Note: the PDK is modified. The flow below ran on IHP SG13G2 with a modified .lib file, in which the cells' delays, pin capacitances and power were randomly rescaled. The results are therefore not those of the original IHP SG13G2. The other PDK files (.lef, .gds, wire RC) are unchanged.

## src/rtl/multicycle_control.sv

```systemverilog
// Multicycle RV32I sequencer: FETCH/DECODE/EXEC/MEM/WB FSM with memory wait timeout and sticky fault.
// Optional perf counters (cycle_cnt, retired_cnt) are enabled by defining MC_PERF_COUNTERS_EN.
module multicycle_control #(
    parameter int MEM_TIMEOUT = 16,
    parameter int CNT_WIDTH   = 32
) (
    input  logic       clock,
    input  logic       reset,
    input  logic [6:0] opcode,
    input  logic       zero,
    input  logic       mem_ready,
    output logic       pc_write,
    output logic       ir_write,
    output logic       i_or_d,
    output logic       mem_read,
    output logic       mem_write,
    output logic       reg_write,
    output logic       mem_to_reg,
    output logic [1:0] alu_src_a,
    output logic [1:0] alu_src_b,
    output logic [1:0] alu_op,
    output logic       pc_source,
    output logic       instr_done,
    output logic [1:0] fault,
    output logic [3:0] state_out
`ifdef MC_PERF_COUNTERS_EN
    ,
    output logic [CNT_WIDTH-1:0] cycle_cnt,
    output logic [CNT_WIDTH-1:0] retired_cnt
`endif
);

    localparam logic [3:0] S_FETCH     = 4'd0;
    localparam logic [3:0] S_DECODE    = 4'd1;
    localparam logic [3:0] S_MEM_ADDR  = 4'd2;
    localparam logic [3:0] S_MEM_READ  = 4'd3;
    localparam logic [3:0] S_MEM_WB    = 4'd4;
    localparam logic [3:0] S_MEM_WRITE = 4'd5;
    localparam logic [3:0] S_EXEC      = 4'd6;
    localparam logic [3:0] S_ALU_WB    = 4'd7;
    localparam logic [3:0] S_BRANCH    = 4'd8;
    localparam logic [3:0] S_FAULT     = 4'd9;

    localparam logic [6:0] OP_LW  = 7'b0000011;
    localparam logic [6:0] OP_SW  = 7'b0100011;
    localparam logic [6:0] OP_R   = 7'b0110011;
    localparam logic [6:0] OP_I   = 7'b0010011;
    localparam logic [6:0] OP_BEQ = 7'b1100011;

    localparam logic [1:0] F_NONE    = 2'b00;
    localparam logic [1:0] F_ILLEGAL = 2'b01;
    localparam logic [1:0] F_MEMTO   = 2'b10;

    localparam logic [7:0] WAIT_LAST = 8'(MEM_TIMEOUT - 1);

    if (MEM_TIMEOUT < 2 || MEM_TIMEOUT > 255 || CNT_WIDTH < 1) begin : g_bad_params
        $error("multicycle_control: parameter out of range");
    end

    logic [3:0] state, state_next;
    logic [1:0] fault_next;
    logic [7:0] wait_cnt;
    logic       mem_state;
    logic       timeout;

    // Memory handshake: the request strobe is held for as long as the state waits, and the
    // access completes on the first cycle mem_ready=1 is seen in that state; a ready in the
    // same cycle as the last allowed wait still counts as completion.
    assign mem_state = (state == S_FETCH) || (state == S_MEM_READ) || (state == S_MEM_WRITE);
    assign timeout   = mem_state && !mem_ready && (wait_cnt == WAIT_LAST);
    assign state_out = state;

    always_comb begin
        state_next = state;
        fault_next = fault;
        case (state)
            S_FETCH:     if (mem_ready) state_next = S_DECODE;
            S_DECODE: begin
                case (opcode)
                    OP_LW, OP_SW: state_next = S_MEM_ADDR;
                    OP_R, OP_I:   state_next = S_EXEC;
                    OP_BEQ:       state_next = S_BRANCH;
                    default: begin
                        state_next = S_FAULT;
                        if (fault == F_NONE) fault_next = F_ILLEGAL;
                    end
                endcase
            end
            S_MEM_ADDR:  state_next = (opcode == OP_LW) ? S_MEM_READ : S_MEM_WRITE;
            S_MEM_READ:  if (mem_ready) state_next = S_MEM_WB;
            S_MEM_WB:    state_next = S_FETCH;
            S_MEM_WRITE: if (mem_ready) state_next = S_FETCH;
            S_EXEC:      state_next = S_ALU_WB;
            S_ALU_WB:    state_next = S_FETCH;
            S_BRANCH:    state_next = S_FETCH;
            S_FAULT:     state_next = S_FAULT;
            default:     state_next = S_FETCH;
        endcase
        if (timeout) begin
            state_next = S_FAULT;
            if (fault == F_NONE) fault_next = F_MEMTO;
        end
    end

    always_ff @(posedge clock) begin
        if (reset) begin
            state    <= S_FETCH;
            wait_cnt <= 8'd0;
            fault    <= F_NONE;
        end else begin
            state <= state_next;
            fault <= fault_next;
            if (state_next != state) begin
                wait_cnt <= 8'd0;
            end else if (mem_state && !mem_ready) begin
                wait_cnt <= wait_cnt + 8'd1;
            end
        end
    end

    always_comb begin
        pc_write   = 1'b0;
        ir_write   = 1'b0;
        i_or_d     = 1'b0;
        mem_read   = 1'b0;
        mem_write  = 1'b0;
        reg_write  = 1'b0;
        mem_to_reg = 1'b0;
        alu_src_a  = 2'b00;
        alu_src_b  = 2'b00;
        alu_op     = 2'b00;
        pc_source  = 1'b0;
        instr_done = 1'b0;
        if (!reset) begin
            case (state)
                S_FETCH: begin
                    mem_read  = 1'b1;
                    alu_src_b = 2'b01;
                    ir_write  = mem_ready;
                    pc_write  = mem_ready;
                end
                S_DECODE:   alu_src_b = 2'b10;
                S_MEM_ADDR: begin
                    alu_src_a = 2'b01;
                    alu_src_b = 2'b10;
                end
                S_MEM_READ: begin
                    mem_read = 1'b1;
                    i_or_d   = 1'b1;
                end
                S_MEM_WB: begin
                    reg_write  = 1'b1;
                    mem_to_reg = 1'b1;
                    instr_done = 1'b1;
                end
                S_MEM_WRITE: begin
                    mem_write  = 1'b1;
                    i_or_d     = 1'b1;
                    instr_done = mem_ready;
                end
                S_EXEC: begin
                    alu_src_a = 2'b01;
                    alu_op    = 2'b10;
                    alu_src_b = (opcode == OP_R) ? 2'b00 : 2'b10;
                end
                S_ALU_WB: begin
                    reg_write  = 1'b1;
                    instr_done = 1'b1;
                end
                S_BRANCH: begin
                    alu_src_a  = 2'b01;
                    alu_op     = 2'b01;
                    pc_source  = 1'b1;
                    pc_write   = zero;
                    instr_done = 1'b1;
                end
                default: ;
            endcase
        end
    end

`ifdef MC_PERF_COUNTERS_EN
    always_ff @(posedge clock) begin
        if (reset) begin
            cycle_cnt   <= '0;
            retired_cnt <= '0;
        end else begin
            if (state != S_FAULT) cycle_cnt <= cycle_cnt + CNT_WIDTH'(1);
            if (instr_done) retired_cnt <= retired_cnt + CNT_WIDTH'(1);
        end
    end
`endif

endmodule

```

## config.mk

```make
export PLATFORM = ihp-sg13g2
export DESIGN_NAME = multicycle_control
export DESIGN_NICKNAME = d
export VERILOG_FILES = /design/src/rtl/multicycle_control.sv
export SDC_FILE = /design/constraint.sdc
export NUM_CORES = 1
export LEC_CHECK = 0
export BUFFER_PORTS_ARGS = -buffer_cell sg13g2_buf_2
export CAP_MARGIN = 40
export CORE_MARGIN = 25
export CORE_UTILIZATION = 40
export DETAILED_ROUTE_END_ITERATION = 10
export LIB_FILES = /design/modified/sg13g2_stdcell_typ_1p20V_25C.lib
export PLACE_DENSITY = 0.65
export SYNTH_ARGS = -nofsm -noshare
export SYNTH_HDL_FRONTEND = slang
export SYNTH_SLANG_ARGS = --single-unit
```

## constraint.sdc

```tcl
create_clock -name clock -period 1.2 [get_ports clock]
set_input_delay 0.24 -clock clock [delete_from_list [all_inputs] [get_ports clock]]
set_output_delay 0.24 -clock clock [all_outputs]
set_load 0.1 [all_outputs]
```

## ihp-sg13g2_excerpts/config.mk

```make
# Some lines of ihp-sg13g2/config.mk
# A value set with ?= is a default, which the design's own settings replace.
export DONT_USE_CELLS += \
sg13g2_lgcp_1 \
sg13g2_sighold \
sg13g2_slgcp_1 \
sg13g2_dfrbp_2
export IO_PLACER_V ?= Metal2
export IO_PLACER_H ?= Metal3
export CORE_MARGIN ?= 17.5
export PLACE_DENSITY ?= 0.65
export MIN_ROUTING_LAYER    ?= Metal2
export MAX_ROUTING_LAYER    ?= Metal5
```

## ihp-sg13g2_excerpts/tech.lef

```lef
# Some lines of ihp-sg13g2/lef/sg13g2_tech.lef
LAYER Metal1
  TYPE ROUTING ;
  DIRECTION HORIZONTAL ;
  PITCH 0.42 ;
  WIDTH 0.16 ;
END Metal1
LAYER Metal2
  TYPE ROUTING ;
  DIRECTION VERTICAL ;
  PITCH 0.48 ;
  WIDTH 0.20 ;
END Metal2
LAYER Metal3
  TYPE ROUTING ;
  DIRECTION HORIZONTAL ;
  PITCH 0.42 ;
  WIDTH 0.20 ;
END Metal3
LAYER Metal4
  TYPE ROUTING ;
  DIRECTION VERTICAL ;
  PITCH 0.48 ;
  WIDTH 0.20 ;
END Metal4
LAYER Metal5
  TYPE ROUTING ;
  DIRECTION HORIZONTAL ;
  PITCH 0.42 ;
  WIDTH 0.20 ;
END Metal5
# Some lines of ihp-sg13g2/lef/sg13g2_stdcell.lef
SITE CoreSite
  CLASS CORE ;
  SIZE 0.48 BY 3.78 ;
END CoreSite
```

## ihp-sg13g2_excerpts/setRC.tcl

```tcl
# Some lines of ihp-sg13g2/setRC.tcl
# Resistance in kohm and capacitance in pF, per um of wire. Final timing uses extracted values instead.
set_layer_rc -layer Metal2 -resistance 2.53519E-03 -capacitance 1.69121E-04
set_layer_rc -layer Metal3 -resistance 1.54329E-03 -capacitance 1.82832E-04
set_layer_rc -layer Metal4 -resistance 6.31424E-04 -capacitance 1.66454E-04
set_layer_rc -layer Metal5 -resistance 6.84051E-04 -capacitance 8.57431E-05
set_wire_rc -signal -resistance 2.07259E-03 -capacitance 1.73072E-04
set_wire_rc -clock -resistance 2.48603E-03 -capacitance 1.44812E-04
```

## ihp-sg13g2_excerpts/modified/cells.lib

```liberty
/* modified .lib: these are not the original PDK's values */
/* An excerpt, not the whole library; the values are the modified ones that the flow read. Cells:
   for some kinds of gate, the type with the most instances after synthesis of the first run. Some
   cells of the worst setup path after layout of the first run are included. Delay tables are given
   for some arcs of that path, cut to the rows and columns near its slews and loads. Of an arc's
   conditions, only those that set its delay on the path are kept. Further tables are examples, with
   their first few index points only. Everything else is left out. */
/* /design/modified/sg13g2_stdcell_typ_1p20V_25C.lib (modified) */
library (sg13g2_stdcell_typ_1p20V_25C) {
  delay_model : table_lookup;
  capacitive_load_unit (1,pf);
  leakage_power_unit : "1pW";
  time_unit : "1ns";
  voltage_unit : "1V";
  nom_voltage : 1.2;
  power_lut_template (POWER_7x7ds1) {
    variable_1 : input_transition_time;
    variable_2 : total_output_net_capacitance;
  }
  lu_table_template (TIMING_DELAY_7x7ds1) {
    variable_1 : input_net_transition;
    variable_2 : total_output_net_capacitance;
  }
  power_lut_template (passive_POWER_7x1ds1) {
    variable_1 : input_transition_time;
  }
  cell (sg13g2_a21oi_1) {
    area : 9.072;
    cell_leakage_power : 165.992;
    pin (Y) {
      direction : "output";
      function : "!((A1*A2)+B1)";
    }
    pin (A1) {
      direction : "input";
      capacitance : 0.00277281;
    }
    pin (A2) {
      direction : "input";
      capacitance : 0.00280553;
    }
    pin (B1) {
      direction : "input";
      capacitance : 0.00264803;
    }
  }
  cell (sg13g2_a21oi_2) {
    area : 14.5152;
    pin (Y) {
      direction : "output";
      function : "!((A1*A2)+B1)";
      timing () {
        related_pin : "A2";
        timing_sense : negative_unate;
        timing_type : combinational;
        cell_rise (TIMING_DELAY_7x7ds1) {
          index_1 ("0.0186, 0.0966");
          index_2 ("0.001, 0.0468");
          values ( \
            "0.0693537, 0.252583", \
            "0.106826, 0.297644" \
          );
        }
      }
    }
    pin (A1) {
      direction : "input";
      capacitance : 0.005348;
    }
    pin (A2) {
      direction : "input";
      capacitance : 0.00559386;
    }
    pin (B1) {
      direction : "input";
      capacitance : 0.0051889;
    }
  }
  cell (sg13g2_and2_1) {
    area : 9.072;
    cell_leakage_power : 258.707;
    pin (X) {
      direction : "output";
      function : "(A*B)";
      timing () {
        related_pin : "A";
        timing_sense : positive_unate;
        timing_type : combinational;
        cell_rise (TIMING_DELAY_7x7ds1) {
          index_1 ("0.0186, 0.0966");
          index_2 ("0.001, 0.0234, 0.039");
          values ( \
            "0.0609937, 0.124275, 0.164482", \
            "0.0906082, 0.154785, 0.194922" \
          );
        }
      }
    }
    pin (A) {
      direction : "input";
      capacitance : 0.0033816;
    }
    pin (B) {
      direction : "input";
      capacitance : 0.00337304;
    }
  }
  cell (sg13g2_buf_1) {
    area : 7.2576;
    cell_leakage_power : 147.825;
    pin (X) {
      direction : "output";
      function : "A";
      timing () {
        related_pin : "A";
        timing_sense : positive_unate;
        timing_type : combinational;
        cell_fall (TIMING_DELAY_7x7ds1) {
          index_1 ("0.0186, 0.0966");
          index_2 ("0.001, 0.0234");
          values ( \
            "0.0558602, 0.114364", \
            "0.0906102, 0.150664" \
          );
        }
      }
    }
    pin (A) {
      direction : "input";
      capacitance : 0.00196915;
    }
  }
  cell (sg13g2_dfrbpq_1) {
    area : 48.9888;
    cell_leakage_power : 530.937;
    pin (Q) {
      direction : "output";
      function : "IQ";
    }
    pin (CLK) {
      direction : "input";
      capacitance : 0.00354519;
      internal_power () {
        rise_power (passive_POWER_7x1ds1) {
          index_1 ("0.0186, 0.0966");
          values ( \
            "0.0149132, 0.0143917" \
          );
        }
      }
    }
    pin (D) {
      direction : "input";
      capacitance : 0.00181711;
    }
    pin (RESET_B) {
      direction : "input";
      capacitance : 0.00651092;
    }
    ff (IQ,IQN) {
      clear : "RESET_B'";
      clocked_on : "CLK";
      next_state : "D";
    }
  }
  cell (sg13g2_dfrbpq_2) {
    area : 50.8032;
    pin (Q) {
      direction : "output";
      function : "IQ";
      timing () {
        related_pin : "CLK";
        timing_sense : non_unate;
        timing_type : rising_edge;
        cell_fall (TIMING_DELAY_7x7ds1) {
          index_1 ("0.0186, 0.0966, 0.174");
          index_2 ("0.001, 0.0468");
          values ( \
            "0.191815, 0.263544", \
            "0.235029, 0.306675", \
            "0.264141, 0.335782" \
          );
        }
      }
    }
    pin (CLK) {
      direction : "input";
      capacitance : 0.0035572;
    }
    pin (D) {
      direction : "input";
      capacitance : 0.0018218;
    }
    pin (RESET_B) {
      direction : "input";
      capacitance : 0.00656732;
    }
    ff (IQ,IQN) {
      clear : "RESET_B'";
      clocked_on : "CLK";
      next_state : "D";
    }
  }
  cell (sg13g2_inv_1) {
    area : 5.4432;
    cell_leakage_power : 101.435;
    pin (Y) {
      direction : "output";
      function : "!(A)";
      timing () {
        related_pin : "A";
        timing_sense : negative_unate;
        timing_type : combinational;
        cell_rise (TIMING_DELAY_7x7ds1) {
          index_1 ("0.0186, 0.0966, 0.174");
          index_2 ("0.001, 0.0234, 0.039");
          values ( \
            "0.0180969, 0.0747093, 0.112761", \
            "0.0350534, 0.112094, 0.151661", \
            "0.0435242, 0.141706, 0.185889" \
          );
        }
      }
    }
    pin (A) {
      direction : "input";
      capacitance : 0.00349829;
    }
  }
  cell (sg13g2_mux2_2) {
    area : 19.9584;
    cell_leakage_power : 485.588;
    pin (X) {
      direction : "output";
      function : "(!S*A0)+(S*A1)";
      timing () {
        related_pin : "A0";
        timing_sense : positive_unate;
        timing_type : combinational;
        cell_rise (TIMING_DELAY_7x7ds1) {
          index_1 ("0.0186, 0.0966, 0.174");
          index_2 ("0.001, 0.0468");
          values ( \
            "0.0873111, 0.162729", \
            "0.123858, 0.19971", \
            "0.150409, 0.227854" \
          );
        }
      }
    }
    pin (A0) {
      direction : "input";
      capacitance : 0.00302157;
    }
    pin (A1) {
      direction : "input";
      capacitance : 0.00313404;
    }
    pin (S) {
      direction : "input";
      capacitance : 0.00549598;
    }
  }
  cell (sg13g2_nand2b_1) {
    area : 9.072;
    cell_leakage_power : 213.506;
    pin (Y) {
      direction : "output";
      function : "!(!A_N*B)";
      timing () {
        related_pin : "B";
        timing_sense : negative_unate;
        timing_type : combinational;
        cell_fall (TIMING_DELAY_7x7ds1) {
          index_1 ("0.0966, 0.174");
          index_2 ("0.001, 0.0234");
          values ( \
            "0.0550522, 0.151169", \
            "0.0678833, 0.178948" \
          );
        }
      }
    }
    pin (A_N) {
      direction : "input";
      capacitance : 0.0022646;
    }
    pin (B) {
      direction : "input";
      capacitance : 0.00305562;
    }
  }
  cell (sg13g2_nor2b_2) {
    area : 12.7008;
    pin (Y) {
      direction : "output";
      function : "!(A+!B_N)";
      timing () {
        related_pin : "B_N";
        timing_sense : positive_unate;
        timing_type : combinational;
        cell_fall (TIMING_DELAY_7x7ds1) {
          index_1 ("0.0186, 0.0966");
          index_2 ("0.001, 0.0468");
          values ( \
            "0.0616436, 0.114204", \
            "0.0940192, 0.147503" \
          );
        }
      }
    }
    pin (A) {
      direction : "input";
      capacitance : 0.00589852;
    }
    pin (B_N) {
      direction : "input";
      capacitance : 0.00278769;
    }
  }
  cell (sg13g2_nor3_1) {
    area : 9.072;
    cell_leakage_power : 117.904;
    pin (Y) {
      direction : "output";
      function : "!(A+B+C)";
      internal_power () {
        related_pin : "C";
        rise_power (POWER_7x7ds1) {
          index_1 ("0.0186, 0.0966, 0.174");
          index_2 ("0.001, 0.0234, 0.039");
          values ( \
            "0.00403943, 0.00448376, 0.00447502", \
            "0.00385586, 0.00419203, 0.00421254", \
            "0.004016, 0.0041162, 0.0041375" \
          );
        }
      }
    }
    pin (A) {
      direction : "input";
      capacitance : 0.00313142;
    }
    pin (B) {
      direction : "input";
      capacitance : 0.00314315;
    }
    pin (C) {
      direction : "input";
      capacitance : 0.00301471;
    }
  }
  cell (sg13g2_o21ai_1) {
    area : 9.072;
    cell_leakage_power : 188.694;
    pin (Y) {
      direction : "output";
      function : "!((A1+A2)*B1)";
      timing () {
        related_pin : "B1";
        timing_sense : negative_unate;
        timing_type : combinational;
        when : "(!A1 * A2)";
        cell_rise (TIMING_DELAY_7x7ds1) {
          index_1 ("0.0186, 0.0966");
          index_2 ("0.001, 0.0234, 0.039");
          values ( \
            "0.0401033, 0.15891, 0.238911", \
            "0.0764878, 0.225302, 0.307042" \
          );
        }
      }
    }
    pin (A1) {
      direction : "input";
      capacitance : 0.00310183;
    }
    pin (A2) {
      direction : "input";
      capacitance : 0.00307335;
    }
    pin (B1) {
      direction : "input";
      capacitance : 0.00295286;
    }
  }
  cell (sg13g2_or2_1) {
    area : 9.072;
    pin (X) {
      direction : "output";
      function : "(A+B)";
      timing () {
        related_pin : "A";
        timing_sense : positive_unate;
        timing_type : combinational;
        cell_fall (TIMING_DELAY_7x7ds1) {
          index_1 ("0.0186, 0.0966");
          index_2 ("0.001, 0.0234");
          values ( \
            "0.0816009, 0.138491", \
            "0.107437, 0.165051" \
          );
        }
      }
    }
    pin (A) {
      direction : "input";
      capacitance : 0.00234531;
    }
    pin (B) {
      direction : "input";
      capacitance : 0.00218226;
    }
  }
  cell (sg13g2_or3_1) {
    area : 12.7008;
    cell_leakage_power : 160.938;
    pin (X) {
      direction : "output";
      function : "(A+B+C)";
    }
    pin (A) {
      direction : "input";
      capacitance : 0.00246452;
    }
    pin (B) {
      direction : "input";
      capacitance : 0.00240125;
    }
    pin (C) {
      direction : "input";
      capacitance : 0.00228293;
    }
  }
  cell (sg13g2_tiehi) {
    area : 7.2576;
    cell_leakage_power : 92.9058;
    pin (L_HI) {
      direction : "output";
      function : "1";
    }
  }
  cell (sg13g2_xor2_1) {
    area : 14.5152;
    cell_leakage_power : 221.78;
    pin (X) {
      direction : "output";
      function : "(A^B)";
      timing () {
        related_pin : "A";
        timing_sense : non_unate;
        timing_type : combinational;
        cell_rise (TIMING_DELAY_7x7ds1) {
          index_1 ("0.0186, 0.0966");
          index_2 ("0.001, 0.0234, 0.039");
          values ( \
            "0.0816294, 0.265027, 0.390636", \
            "0.121402, 0.311036, 0.437054" \
          );
        }
      }
      internal_power () {
        related_pin : "B";
        rise_power (POWER_7x7ds1) {
          index_1 ("0.0186, 0.0966");
          index_2 ("0.001, 0.0234");
          values ( \
            "0.0120229, 0.0113145", \
            "0.0108438, 0.0107499" \
          );
        }
      }
    }
    pin (A) {
      direction : "input";
      capacitance : 0.00494093;
    }
    pin (B) {
      direction : "input";
      capacitance : 0.00441662;
    }
  }
}
```

(results with the modified .lib)
Yosys cells after proc, flatten, opt, wreduce, memory -nomap -nowiden
Index checks and enable logic that the tools add are counted.

storage, ports and cells
  bits in registers = 14
  word-level logic and storage cells = 74
  output and inout port bits = 21
  input bits = 11

cells by class
  eq/ne operators = 16
  reductions and logical operators = 17
  multiplexer cells = 37
  add/subtract/negate cells = 1

operators with widths
  operator                                       count
  case mux 4 bit (7 select lines)                1
  two-way mux 1 bit                              18
  == test 4 x 3 -> 1 bit, second input constant  4
  two-way mux 2 bit                              8
  two-way mux 4 bit                              4
  == test 7 x 6 -> 1 bit, second input constant  2
  OR reduction 2 bit                             7
  case mux 4 bit (3 select lines)                1
  adder 8 x 1 -> 8 bit, second input constant    1
  == test 4 x 2 -> 1 bit, second input constant  2
  == test 4 bit, second input constant           2
  == test 8 x 4 -> 1 bit, second input constant  1
  == test 7 x 2 -> 1 bit, second input constant  1
  == test 7 x 5 -> 1 bit, second input constant  1
  == test 7 bit, second input constant           1
  case mux 2 bit (3 select lines)                1
  OR reduction 3 bit                             2
  OR reduction 5 bit                             1
  == test 4 x 1 -> 1 bit, second input constant  1
  logical NOT 4 bit                              1
  inequality test 4 bit                          1
  case mux 1 bit (2 select lines)                2
  case mux 2 bit (2 select lines)                1
  two-way mux 3 bit                              1
  4 further kinds                                6

Logic depth before layout (Yosys ltp)
Gate-level depths: netlist of the first run.

  word-level depth = 8
  mapped depth = 7
  depth with buffers taken out = 5

Worst setup path after synthesis of the first run
No wires, ideal clock.

  kind = flip-flop to output port
  from = register state[0], in the netlist state_out[0]
  to = output port pc_write
  required time = 0.960 ns
  buffers on the path = 2
  stages on the path, launching flop included = 7
  data arrival time = 3.046 ns
  slack = -2.086 ns
  cell sequence = dfrbpq_1 buf_1 buf_1 nor4_1 and2_1 a21oi_1 inv_1

between the ends
  cells in the longest elaborated chain, start to end = 3
  elaborated cells between the ends (all ways) = 4
  classes of those cells = 1 x eq/ne; 2 x mux; 1 x reduce/logical

RTL lines
  item                                                RTL line  text
  from (decl)                                         60        logic [3:0] state, state_next;
  from (signal assigned)                              111       state <= state_next;
  == test 4 bit or logical NOT 4 bit (tied branches)  135       case (state)
  case mux 1 bit (2 select lines) (*)                 135
  two-way mux 1 bit (*)                               134       if (!reset) begin
  to (decl)                                           12        output logic pc_write,

Mark *: on every way between the ends. The rest lies on a longest branch, timed or not.

Worst setup path after layout of the first run
  from = register state[0], in the netlist state_out[0]
  to = output port instr_done

between the ends
  cells in the longest elaborated chain, start to end = 4
  elaborated cells between the ends (all ways) = 7
  classes of those cells = 4 x eq/ne; 2 x mux; 1 x reduce/logical

RTL lines
  item                                                     RTL line  text
  == test 4 bit or == test 4 x 3 -> 1 bit (tied branches)  135
  OR reduction 3 bit (no line)                             --
  case mux 1 bit (2 select lines) (*)                      135
  two-way mux 1 bit (*)                                    134
  to (decl)                                                23        output logic instr_done,

Marks and branches as above.

Use of the excerpt's cells after synthesis of the first run
instances and area
  library cell      count  area of all instances (µm²)
  nor3_1            18     163.3
  dfrbpq_1          14     685.8
  a21oi_1           13     117.9
  xor2_1            9      130.6
  o21ai_1           8      72.6
  nand2b_1          7      63.5
  buf_1             7      50.8
  inv_1             7      38.1
  and2_1            6      54.4
  or3_1             2      25.4
  or2_1             2      18.1
  mux2_2            1      20.0
  a21oi_2           1      14.5
  tiehi             1      7.3
  other types (14)  48     478.9
  total             144    1941.3

Worst setup path after layout of the first run, arc by arc
Loads are pin plus wire capacitance. Wire resistance can move a delay away from a plain table lookup.

launch
  kind = flip-flop to output port
  clock arrival at the launching flip-flop = 0.1897 ns

arcs
  library cell  arc       edge in and out  wire delay to the input (ns)  slew at the input (ns)  output load (pF)  arc delay (ns)  arrival at the output (ns)
  dfrbpq_2      CLK -> Q  rise -> fall     0.0000                        0.0912                  0.0179            0.2583          0.4480
  buf_1         A -> X    fall -> fall     0.0003                        0.0461                  0.0064            0.0823          0.5305
  nor2b_2       B_N -> Y  fall -> fall     0.0000                        0.0315                  0.0141            0.0820          0.6126
  or2_1         A -> X    fall -> fall     0.0002                        0.0353                  0.0048            0.0969          0.7096
  o21ai_1       B1 -> Y   fall -> rise     0.0000                        0.0287                  0.0039            0.0606          0.7702
  nand2b_1      B -> Y    rise -> fall     0.0000                        0.1233                  0.0101            0.1007          0.8709
  a21oi_2       A2 -> Y   fall -> rise     0.0002                        0.0715                  0.0130            0.1442          1.0154
  buf_8         A -> X    rise -> rise     0.0003                        0.1163                  0.1030            0.1482          1.1638

end of the path
  data arrival time = 1.1654 ns
  required time = 0.9600 ns
  slack = -0.2054 ns

(results with the modified .lib)
==> results of run 1 <==
critical path, stage by stage (launching register included):
cell and delay, ns:
dfrbpq_2 0.26, buf_1 0.08, nor2b_2 0.08, or2_1 0.10
o21ai_1 0.06, nand2b_1 0.10, a21oi_2 0.14, buf_8 0.15
layer usage:
layer   part of all wire, %  routed length, um  up-vias
Metal1                    -                  -      718
Metal2                   51               3162      643
Metal3                   39               2373       85
Metal4                   10                627        0
Metal5                    0                  0        -
sequential cells by signal, summed over array words and instances (netlist names):
signal     flops
wait_cnt       8
state_out      4
fault          2
metrics by stage:
step           total power [uW]  setup slack (ns)
3_3_place_gp               1236          -0.01986
6_report                   1525           -0.2054
3_5_place_dp               1240          -0.06106
4_1_cts                    1479           -0.1578
2_1_floorplan              1170           -0.9077
5_1_grt                    1571           -0.3241
power by group:
group | internal [uW] | total (uW) | switching (uW)
logic | 232 | 479 | 247
clock network | 72.6 | 175 | 102
registers | 862 | 870 | 8.43
cell families (layout without fill, tap and decap cells):
group	after synthesis	after routing
compound gates	28	28
xor+xnor	9	9
buf+inv	18	114
flops	14	14
mux	1	1
other cells	2	15
simple gates	72	72
cell type report:
| type | count | area (um^2) |
|---|---|---|
| inverter | 7 | 45.36 |
| multi-input combinational | 110 | 1303 |
| fill | 199 | 1266 |
| tie | 15 | 108.9 |
| timing repair buffer | 104 | 1259 |
| sequential | 14 | 693.1 |
| clock buffer | 3 | 27.22 |
worst max path at each step:
stage / start / to / slack, ns / cells after the start
floorplan: state_out[1] / pc_write / -0.91 / 6
global placement: mem_ready / wait_cnt[0] / -0.02 / 7
detailed placement: opcode[0] / alu_src_b[1] / -0.06 / 7
CTS: state_out[2] / instr_done / -0.16 / 7
global route: state_out[2] / wait_cnt[3] / -0.32 / 8
finish: state_out[0] / instr_done / -0.21 / 7
repair_timing:
action	in CTS	in global routing
setup buffers	14	11
resized for setup	53	32
setup endpoints to repair	24	29
pin swaps	6	14
cell usage in the layout, fill, tap and decap left out, drive strengths merged, types with 2 or more instances in the layout:
cell | netlist | layout
nand3 | 5 | 5
nor4 | 4 | 4
buf | 11 | 107
xor2 | 9 | 9
o21ai | 8 | 8
nor2b | 5 | 5
nor2 | 6 | 6
a21o | 2 | 2
a22oi | 4 | 4
tiehi | 1 | 14
nand2 | 6 | 6
or3 | 2 | 2
nand2b | 7 | 7
nor3 | 18 | 18
a21oi | 14 | 14
nand4 | 6 | 6
inv | 7 | 7
and2 | 6 | 6
dfrbpq | 14 | 14
or2 | 2 | 2
and3 | 3 | 3
==> summary.md, run 1 <==
| Metric | Value |
|---|---|
| Sink Count | 14 |
| Post-route design area | 3436 um^2 |
| Worst Tran Pin Value | 0.2309 ns |
| Yosys top cell area share | 35.33% |
| Wirelength, routed | 6163 um |
| Top FF cell, synth | dfrbpq_1 |
| Status | finished with violations |
| Gr busiest metal | Metal2 |
| Die Ht | 119.7 um |
| Number of synthesized register bits | 14 |
| CP endpoint kind | output port |
| CTS Buf Count | 3 |
| Total global routing overflow | 0 |
| PD cells | 443.6 nW/um^2 |
| Leakage power | 0.1693 uW |
| Worst Path Max Fanout | 5 |
| Placed cells | 230 |
| Synth warnings | 1 |
| Top cells by area, synth | dfrbpq_1, nor3_1, xor2_1, a21oi_1, o21ai_1 |
| Max frequency | 711.5 MHz |
| Critical path class | reg -> out |
| Syn-to-layout area delta | 77.01% |
| Slew Limit Fails | 0 |
| Seq/Total Area, Yosys | 35.33% |
| Setup TNS | -3.360 ns |
| Simple-Gate Fraction of Synth Area | 34.86% |
| Worst R2R Path Depth | 8 |
| Ant. Diodes | 0 |
| Fin worst setup slack | -0.2054 ns |
| Final HPWL DP | 4268 um |
| Initial antenna violation count | 0 |
| DRC Markers | 0 |
| CTS tree | built |
| Post-detailed-route count of antenna-violating nets | 0 |
| Top-count cell post-synth | nor3_1 |
| Xor/xnor share of the synthesized area | 6.729% |
| Metal4 Usage GRT | 0.5309% |
| Mapped Area | 1941 um^2 |
| Fin cells | 253 |
| Vias per cell | 5.715 |
| Vias in the first global route | 1397 |
| Die W | 119.7 um |
| Post-CTS Hold Fix Bufs | 0 |
| Placed instance area | 2729 um^2 |
| Final Wtd Congestion | 0.5164 |
| Final period demand of the worst path | 1.405 ns |
| Via count | 1446 |
| Port bufs | 30 |
| Synth Instances | 144 |
| Max-fanout violation count | 0 |
| First-pass GRT wire length | 8978 um |
| Pre-antenna DRT Iters | 4 |
| H-tree levels | 1 |
| Reg-to-Reg End | wait_cnt[3] |
| Skew final | 0.0004250 ns |
| Root buf cell | buf_2 |
| Synth top cells by count | nor3_1, dfrbpq_1, a21oi_1, xor2_1, o21ai_1 |
| Biggest area consumer among synthesized cells | dfrbpq_1 |
| Syn_area_per_cell | 13.48 um^2 |
| Distinct cells, synth | 28 |
| Reg2Reg Setup Slack | -0.20 ns |
| Avg WL per Cell | 24.36 um |
| Hold Crit Depth | 2 |
| Latest clock arrival within the worst-skew pair | 0.19 ns |
| Worst VDD drop | 4.871 mV |
| I/O pin cnt | 32 |
| Failing checks | negative setup slack |
| Share of cells above drive strength 1 | 41.50% |
| Final Cycle Share | 117.1% |
| WP data arrival | 1.17 ns |
| Final Hold Slack | 0.3819 ns |
| Largest net degree at the start of global routing | 9 |
| Row count | 18 |
| Maximum capacitance violations | 0 |
| Reg2reg start | state_out[2] |
| Required @ worst endpoint | 0.96 ns |
| Core area | 4703 um^2 |
| Nets | 266 |
| Core Util, Final | 73.07% |
| Final-report hold violation count | 0 |
| Compound-gate portion of the synthesized area | 14.11% |
| Mux cell area share after synthesis | 1.028% |
| Hold Path Class | reg -> reg |
| WHS Endpoint | fault[0] |
| GRT Metal2 Usage | 14.60% |
| GRT Total Usage | 5.626% |
| Slew headroom | 90.79% |
| Clk slew on worst S/H paths | 0.09 ns |
| CTS max path bufs | 2 |
| Metal3 Use GR | 8.207% |
| DRT iter0 DRCs | 184 |
| Setup-failing EPs final | 27 |
| Startpoint types | flip-flop |
| # Taps | 0 |
| Die area | 14320 um^2 |
| Initial core utilization | 41.28% |
| Worst min-delay path startpoint | fault[0] |
| RSZ-0062 raised after global routing | true |
| Largest family of logic cells by synthesized area | simple AND/OR/NAND/NOR gates |
(Power assumes the default switching activity.)
==> inputs of run 2 (changes only) <==
--- a/config.mk
+++ b/config.mk
@@ -9,6 +9,7 @@
 export CAP_MARGIN = 40
 export CORE_MARGIN = 25
 export CORE_UTILIZATION = 40
+export CTS_BUF_LIST = sg13g2_buf_8
 export DETAILED_ROUTE_END_ITERATION = 10
 export LIB_FILES = /design/modified/sg13g2_stdcell_typ_1p20V_25C.lib
 export PLACE_DENSITY = 0.65
(results with the modified .lib)
==> summary.md, run 2 (synthesis results as in run 1) <==
| Metric | Value |
|---|---|
| CP max stage cell | dfrbpq_2 |
| Final period demand of the worst path | 1.386 ns (-0.01958 ns) |
| Required @ worst endpoint | 1.18 ns (+0.22 ns) |
| Failing checks | negative setup slack |
| Avg WL per Cell | 25.75 um (+5.7%) |
| Via count | 1456 (+0.69%) |
| Hold Path Class | reg -> reg |
| CP bufs+invs | 1 (-1) |
| Placed cells | 230 (unchanged) |
| WHS Endpoint | fault[0] |
| Worst Tran Pin Value | 0.2322 ns (+0.001252 ns) |
| Ant. Diodes | 0 (unchanged) |
| Total power | 1756 uW (+15%) |
| Fin cells | 251 (-0.79%) |
| Root buf cell | buf_8 |
| Placed instance area | 2729 um^2 (unchanged) |
| Vias per cell | 5.801 (+1.5%) |
| Commonest cells after routing, fill and taps aside | buf_1, buf_2, buf_8 |
| Latest clock arrival within the worst-skew pair | 0.14 ns (-0.05 ns) |
| WP data arrival | 1.37 ns (+0.20 ns) |
| CTS tree | built |
| Initial core utilization | 41.28% (unchanged) |
| First-pass GRT wire length | 8884 um (-1.0%) |
| Worst path most repeated cell | xor2_1 |
| Hold Crit Depth | 2 (unchanged) |
| Reg2reg start | state_out[2] |
| Wirelength, routed | 6463 um (+4.9%) |
| Setup TNS | -2.452 ns (+0.9072 ns) |
| Die Ht | 119.7 um (unchanged) |
| Vias in the first global route | 1353 (-3.1%) |
| Maximum capacitance violations | 0 (unchanged) |
| Worst min-delay path startpoint | fault[0] |
| CP cell instances | xor2_1 > mux2_2 > buf_2 > nand4_1 > xor2_1 > nor3_2 |
| Leakage power | 0.1648 uW (-2.7%) |
| Reg-to-Reg End | wait_cnt[4] |
| Final Cycle Share | 115.5% (-1.6 points) |
| CP max stage delay | 0.26 ns (about the same) |
| CTS Buf Count | 3 (unchanged) |
| PD cells | 497.8 nW/um^2 (+12%) |
| Final-report hold violation count | 0 (unchanged) |
| Clk slew on worst S/H paths | 0.03 ns (-0.06 ns) |
| DRT iter0 DRCs | 146 (-21%) |
| Final Wtd Congestion | 0.5164 (unchanged) |
| Share of cells above drive strength 1 | 43.43% (+1.9 points) |
| GRT Total Usage | 5.626% (unchanged) |
| H-tree levels | 1 (unchanged) |
| Die W | 119.7 um (unchanged) |
| Post-route design area | 3527 um^2 (+2.6%) |
| Die area | 14320 um^2 (unchanged) |
| Port bufs | 30 (unchanged) |
| Worst VDD drop | 4.614 mV (-5.3%) |
| RSZ-0062 raised after global routing | true |
| Core area | 4703 um^2 (unchanged) |
| Worst R2R Path Depth | 6 (-2) |
| Crit path max-delay family | XOR/XNOR gates |
| Final HPWL DP | 4268 um (unchanged) |
| Startpoint types | flip-flop |
| Setup-failing EPs final | 26 (-3.7%) |
| Slew Limit Fails | 0 (unchanged) |
| I/O pin cnt | 32 (unchanged) |
| Row count | 18 (unchanged) |
| Skew final | 0.0003701 ns (-0.00005489 ns) |
| Post-detailed-route count of antenna-violating nets | 0 (unchanged) |
| Syn-to-layout area delta | 81.68% |
| Initial antenna violation count | 0 (unchanged) |
| Slew headroom | 90.74% (about the same) |
| CP endpoint kind | flip-flop |
| Reg2Reg Setup Slack | -0.19 ns (about the same) |
| CTS max path bufs | 2 (unchanged) |
| Max frequency | 721.6 MHz (+1.4%) |
| Nets | 264 (-0.75%) |
| # Taps | 0 (unchanged) |
| Fin worst setup slack | -0.1858 ns (+0.01958 ns) |
| Max reg flops | 8 (unchanged) |
| Max-fanout violation count | 0 (unchanged) |
| Worst Path Max Fanout | 8 (+3) |
| Largest net degree at the start of global routing | 9 (unchanged) |
| Biggest register | wait_cnt |
| Pre-antenna DRT Iters | 4 (unchanged) |
| Status | finished with violations |
| Sink Count | 14 (unchanged) |
| Leading cell type in the layout, fill and taps excluded | buf_1 |
| DRC Markers | 0 (unchanged) |
| Critical path class | reg -> reg |
| Total global routing overflow | 0 (unchanged) |
## run 2: cell types whose count changed in the layout (fill, tap and decap cells not counted), moves of 3 or more
cell / change
buf_2: -4
buf_8: +3
nor3_1: -4
nor3_2: +4
## run 2: worst max path at each step
stage	start	to	slack, ns	cells past startpoint
5_1_grt	state_out[2]	fault[1]	-0.28	7
2_1_floorplan	state_out[1]	pc_write	-0.91	6
3_3_place_gp	mem_ready	wait_cnt[0]	-0.02	7
6_report	state_out[2]	wait_cnt[4]	-0.19	6
3_5_place_dp	opcode[0]	alu_src_b[1]	-0.06	7
4_1_cts	state_out[2]	instr_done	-0.08	7
## run 2: area by class of cell
| class | instances | area, um^2 |
|---|---|---|
| timing repair buffer | 102 | 1274 |
| inverter | 7 | 45.36 |
| sequential | 14 | 693.1 |
| clock buffer | 3 | 70.76 |
| multi-input combinational | 110 | 1335 |
| fill | 193 | 1176 |
| tie | 15 | 108.9 |
## run 2: per-stage QoR
stage | util [%] | setup WS (ns) | hold slack [ns]
2_1_floorplan | - | -0.9077 | 0.3729
3_3_place_gp | 58.02 | -0.01986 | 0.3395
3_5_place_dp | 58.02 | -0.06106 | 0.3610
4_1_cts | 68.25 | -0.07589 | 0.3708
5_1_grt | 75.00 | -0.2834 | 0.3793
6_report | 75.00 | -0.1858 | 0.3627
## run 2: timing repair
action,in CTS,in global routing
hold buffers,0,0
pin swaps,9,14
endpoints found under the setup margin,24,28
gates resized for setup,49,39
setup buffers,10,9
## run 2: worst reg2reg max path, delay by kind of cell (launching register included)
| kind | cells | stage delay (ns) |
|---|---|---|
| buffers and inverters | 1 | 0.13 |
| flip-flops | 1 | 0.26 |
| multiplexers | 1 | 0.16 |
| XOR/XNOR | 2 | 0.45 |
| AND/OR/NAND/NOR | 2 | 0.24 |
## run 2: power breakdown
part / internal [uW] / total (uW) / switching [uW]
Clock: 264 / 381 / 116
Sequential: 876 / 888 / 11.7
Combinational: 236 / 487 / 251
Total: 1380 / 1760 / 379
## run 2: per-layer routing
layer   share of wire [%]  track usage [%]  wire, um
Metal2                 54            14.73      3508
Metal3                 39            8.029      2500
Metal4                7.0           0.6304       454
Metal5                  0                0         0
==> inputs of run 3 (changes only) <==
--- a/config.mk
+++ b/config.mk
@@ -5,6 +5,7 @@
 export SDC_FILE = /design/constraint.sdc
 export NUM_CORES = 1
 export LEC_CHECK = 0
+export ABC_AREA = 1
 export BUFFER_PORTS_ARGS = -buffer_cell sg13g2_buf_2
 export CAP_MARGIN = 40
 export CORE_MARGIN = 25
@@ -12,7 +13,6 @@
 export CTS_BUF_LIST = sg13g2_buf_8
 export DETAILED_ROUTE_END_ITERATION = 10
 export LIB_FILES = /design/modified/sg13g2_stdcell_typ_1p20V_25C.lib
-export PLACE_DENSITY = 0.65
 export SYNTH_ARGS = -nofsm -noshare
 export SYNTH_HDL_FRONTEND = slang
 export SYNTH_SLANG_ARGS = --single-unit
(results with the modified .lib)
==> summary.md, run 3 <==
| Metric | Value |
|---|---|
| Final Hold Slack | 0.3594 ns (-0.003369 ns) |
| Sink Count | 14 (unchanged) |
| Syn_area_per_cell | 11.54 um^2 (-14%) |
| Top FF cell, synth | dfrbpq_1 |
| # Taps | 0 (unchanged) |
| Biggest area consumer among synthesized cells | dfrbpq_1 |
| CP endpoint kind | output port |
| Total power | 1746 uW (-0.57%) |
| Worst Path Max Fanout | 5 (-3) |
| WL Metal3 | 1892 um (-24%) |
| Via count | 1313 (-9.8%) |
| Slew Limit Fails | 0 (unchanged) |
| Die area | 14610 um^2 (+2.0%) |
| CTS tree | built |
| Mapped Area | 2009 um^2 (+3.5%) |
| DRC Markers | 0 (unchanged) |
| Max frequency | 728.6 MHz (+0.97%) |
| Status | finished with violations |
| Syn-to-layout area delta | 56.64% |
| Avg WL per Cell | 19.48 um (-24%) |
| Leading cell type in the layout, fill and taps excluded | buf_1 |
| DRT iter0 DRCs | 62 (-58%) |
| GRT Total Usage | 4.710% (-0.92 points) |
| Vias in the first global route | 1283 (-5.2%) |
| Final Wtd Congestion | 0.5607 (+8.6%) |
| Slew headroom | 86.97% (-3.8 points) |
| Maximum capacitance violations | 0 (unchanged) |
| Initial core utilization | 42.12% (+0.84 points) |
| Distinct cells, synth | 28 (unchanged) |
| Max-fanout violation count | 0 (unchanged) |
| Port bufs | 30 (unchanged) |
| Die W | 120.9 um (+1.0%) |
| Ant. Diodes | 0 (unchanged) |
| Initial antenna violation count | 0 (unchanged) |
| Largest net degree at the start of global routing | 9 (unchanged) |
| Final HPWL DP | 3882 um (-9.1%) |
| Nets | 282 (+6.8%) |
| PD cells | 555.0 nW/um^2 (+11%) |
| Clk slew on worst S/H paths | 0.03 ns (about the same) |
| Vias per cell | 4.881 (-16%) |
| Yosys top cell area share | 34.15% (-1.2 points) |
| Synth Instances | 174 (+21%) |
| Skew final | 0.0007986 ns (+0.0004285 ns) |
| Max reg flops | 8 (unchanged) |
| Final Cycle Share | 114.4% (-1.1 points) |
| Total global routing overflow | 0 (unchanged) |
| Top cells by area, synth | dfrbpq_1, nand2_1, nor2_1, nor2b_1, inv_1 |
| Commonest cells after routing, fill and taps aside | buf_1, nand2_1, buf_2 |
| H-tree levels | 1 (unchanged) |
| Biggest register | wait_cnt |
| Share of cells above drive strength 1 | 31.97% (-11 points) |
| RSZ-0062 raised after global routing | true |
| Pre-antenna DRT Iters | 4 (unchanged) |
| Root buf cell | buf_8 |
| Latest clock arrival within the worst-skew pair | 0.14 ns (about the same) |
| Setup-failing EPs final | 14 (-46%) |
| Fin worst setup slack | -0.1725 ns (+0.01336 ns) |
| Die Ht | 120.9 um (+1.0%) |
| Wirelength, routed | 5239 um (-19%) |
| Synth top cells by count | nand2_1, nor2_1, inv_1, nor2b_1, dfrbpq_1 |
| Seq/Total Area, Yosys | 34.15% (-1.2 points) |
| WP data arrival | 1.13 ns (-0.24 ns) |
| CTS max path bufs | 2 (unchanged) |
| Startpoint types | flip-flop |
| Synth warnings | 1 (unchanged) |
| Number of synthesized register bits | 14 (unchanged) |
| Worst VDD drop | 7.128 mV (+54%) |
| Critical path class | reg -> out |
| Row count | 18 (unchanged) |
| Post-CTS Hold Fix Bufs | 0 (unchanged) |
| Top-count cell post-synth | nand2_1 |
| Metal2 WL | 3172 um (-9.6%) |
| Required @ worst endpoint | 0.96 ns (-0.22 ns) |
| Core area | 4768 um^2 (+1.4%) |
| Wire length on Metal4 | 174 um (-62%) |
| Hold Path Class | reg -> reg |
| Final-report hold violation count | 0 (unchanged) |
| CTS Buf Count | 3 (unchanged) |
| I/O pin cnt | 32 (unchanged) |
| Final period demand of the worst path | 1.372 ns (-0.01336 ns) |
| Worst Tran Pin Value | 0.3267 ns (+0.09456 ns) |
| Post-detailed-route count of antenna-violating nets | 0 (unchanged) |
| Leakage power | 0.1870 uW (+13%) |
| First-pass GRT wire length | 7754 um (-13%) |
| Failing checks | negative setup slack |
## run 3: changes by cell type in the layout (fill, tap and decap cells not counted), sizes merged, moves of 6 or more
cell / change
a21oi: -12
inv: +18
nor2: +27
nand2b: -6
and2: -6
nor3: -13
nand2: +39
nor2b: +13
xor2: -8
buf: -19
## run 3: worst max-delay path: stages, from the launching register on
cell	delay [ns]
dfrbpq_2	0.26
inv_1	0.04
nor2_1	0.08
buf_1	0.09
inv_1	0.03
o21ai_1	0.28
buf_8	0.21
## run 3: metrics by stage
| step | cells | utilization [%] | setup TNS (ns) | setup slack (ns) | instance area, um^2 |
|---|---|---|---|---|---|
| 6_report | 269 | 65.98 | -0.9661 | -0.1725 | 3146 |
| 5_1_grt | 269 | 65.98 | -2.804 | -0.2471 | 3146 |
| 4_1_cts | 269 | 62.60 | -0.5440 | -0.06729 | 2985 |
| 3_5_place_dp | 245 | 55.10 | -1.071 | -0.1354 | 2627 |
| 3_3_place_gp | 245 | 55.10 | -0.5413 | -0.06864 | 2627 |
| 2_1_floorplan | 187 | - | -4.510 | -0.7850 | 2165 |
## run 3: layer usage
metal	vias up	GRT usage, %	part of all wire [%]
Metal1	716	-	-
Metal2	555	13.50	61
Metal3	42	6.236	36
Metal4	0	0	3.3
Metal5	-	0	0
## run 3: where the power goes
group | total (uW) | switching (uW) | internal (uW)
clock network | 380 | 116 | 264
registers | 887 | 10.4 | 877
logic | 479 | 257 | 222
total | 1750 | 383 | 1360
## run 3: cells by family after synthesis
group           synth area share, %
simple gates                  48.06
other cells                  0.7227
buf+inv                       8.943
compound gates                3.613
xor+xnor                      3.613
flops                         34.15
mux                          0.9033
## run 3: final cells by class
cell class	count	area, um^2
clock buffer	3	70.76
fill	260	1622
inverter	25	152.4
multi-input combinational	129	1214
sequential	14	693.1
tie	15	108.9
timing repair buffer	83	907.2
## run 3: what timing repair did
item	in CTS	in global routing
gates resized for setup	24	29
setup buffers	21	5
pin swaps	11	9
endpoints found under the setup margin	17	27
## run 3: path summary, 6_finish.rpt
path / start / end / slack (ns) / cells after the start
worst max-delay path: state_out[1] / alu_src_a[0] / -0.17 / 6
worst min-delay path: fault[0] / fault[0] / 0.36 / 2
worst max register to register: state_out[2] / wait_cnt[7] / -0.07 / 12
worst min register to register: fault[0] / fault[0] / 0.36 / 2
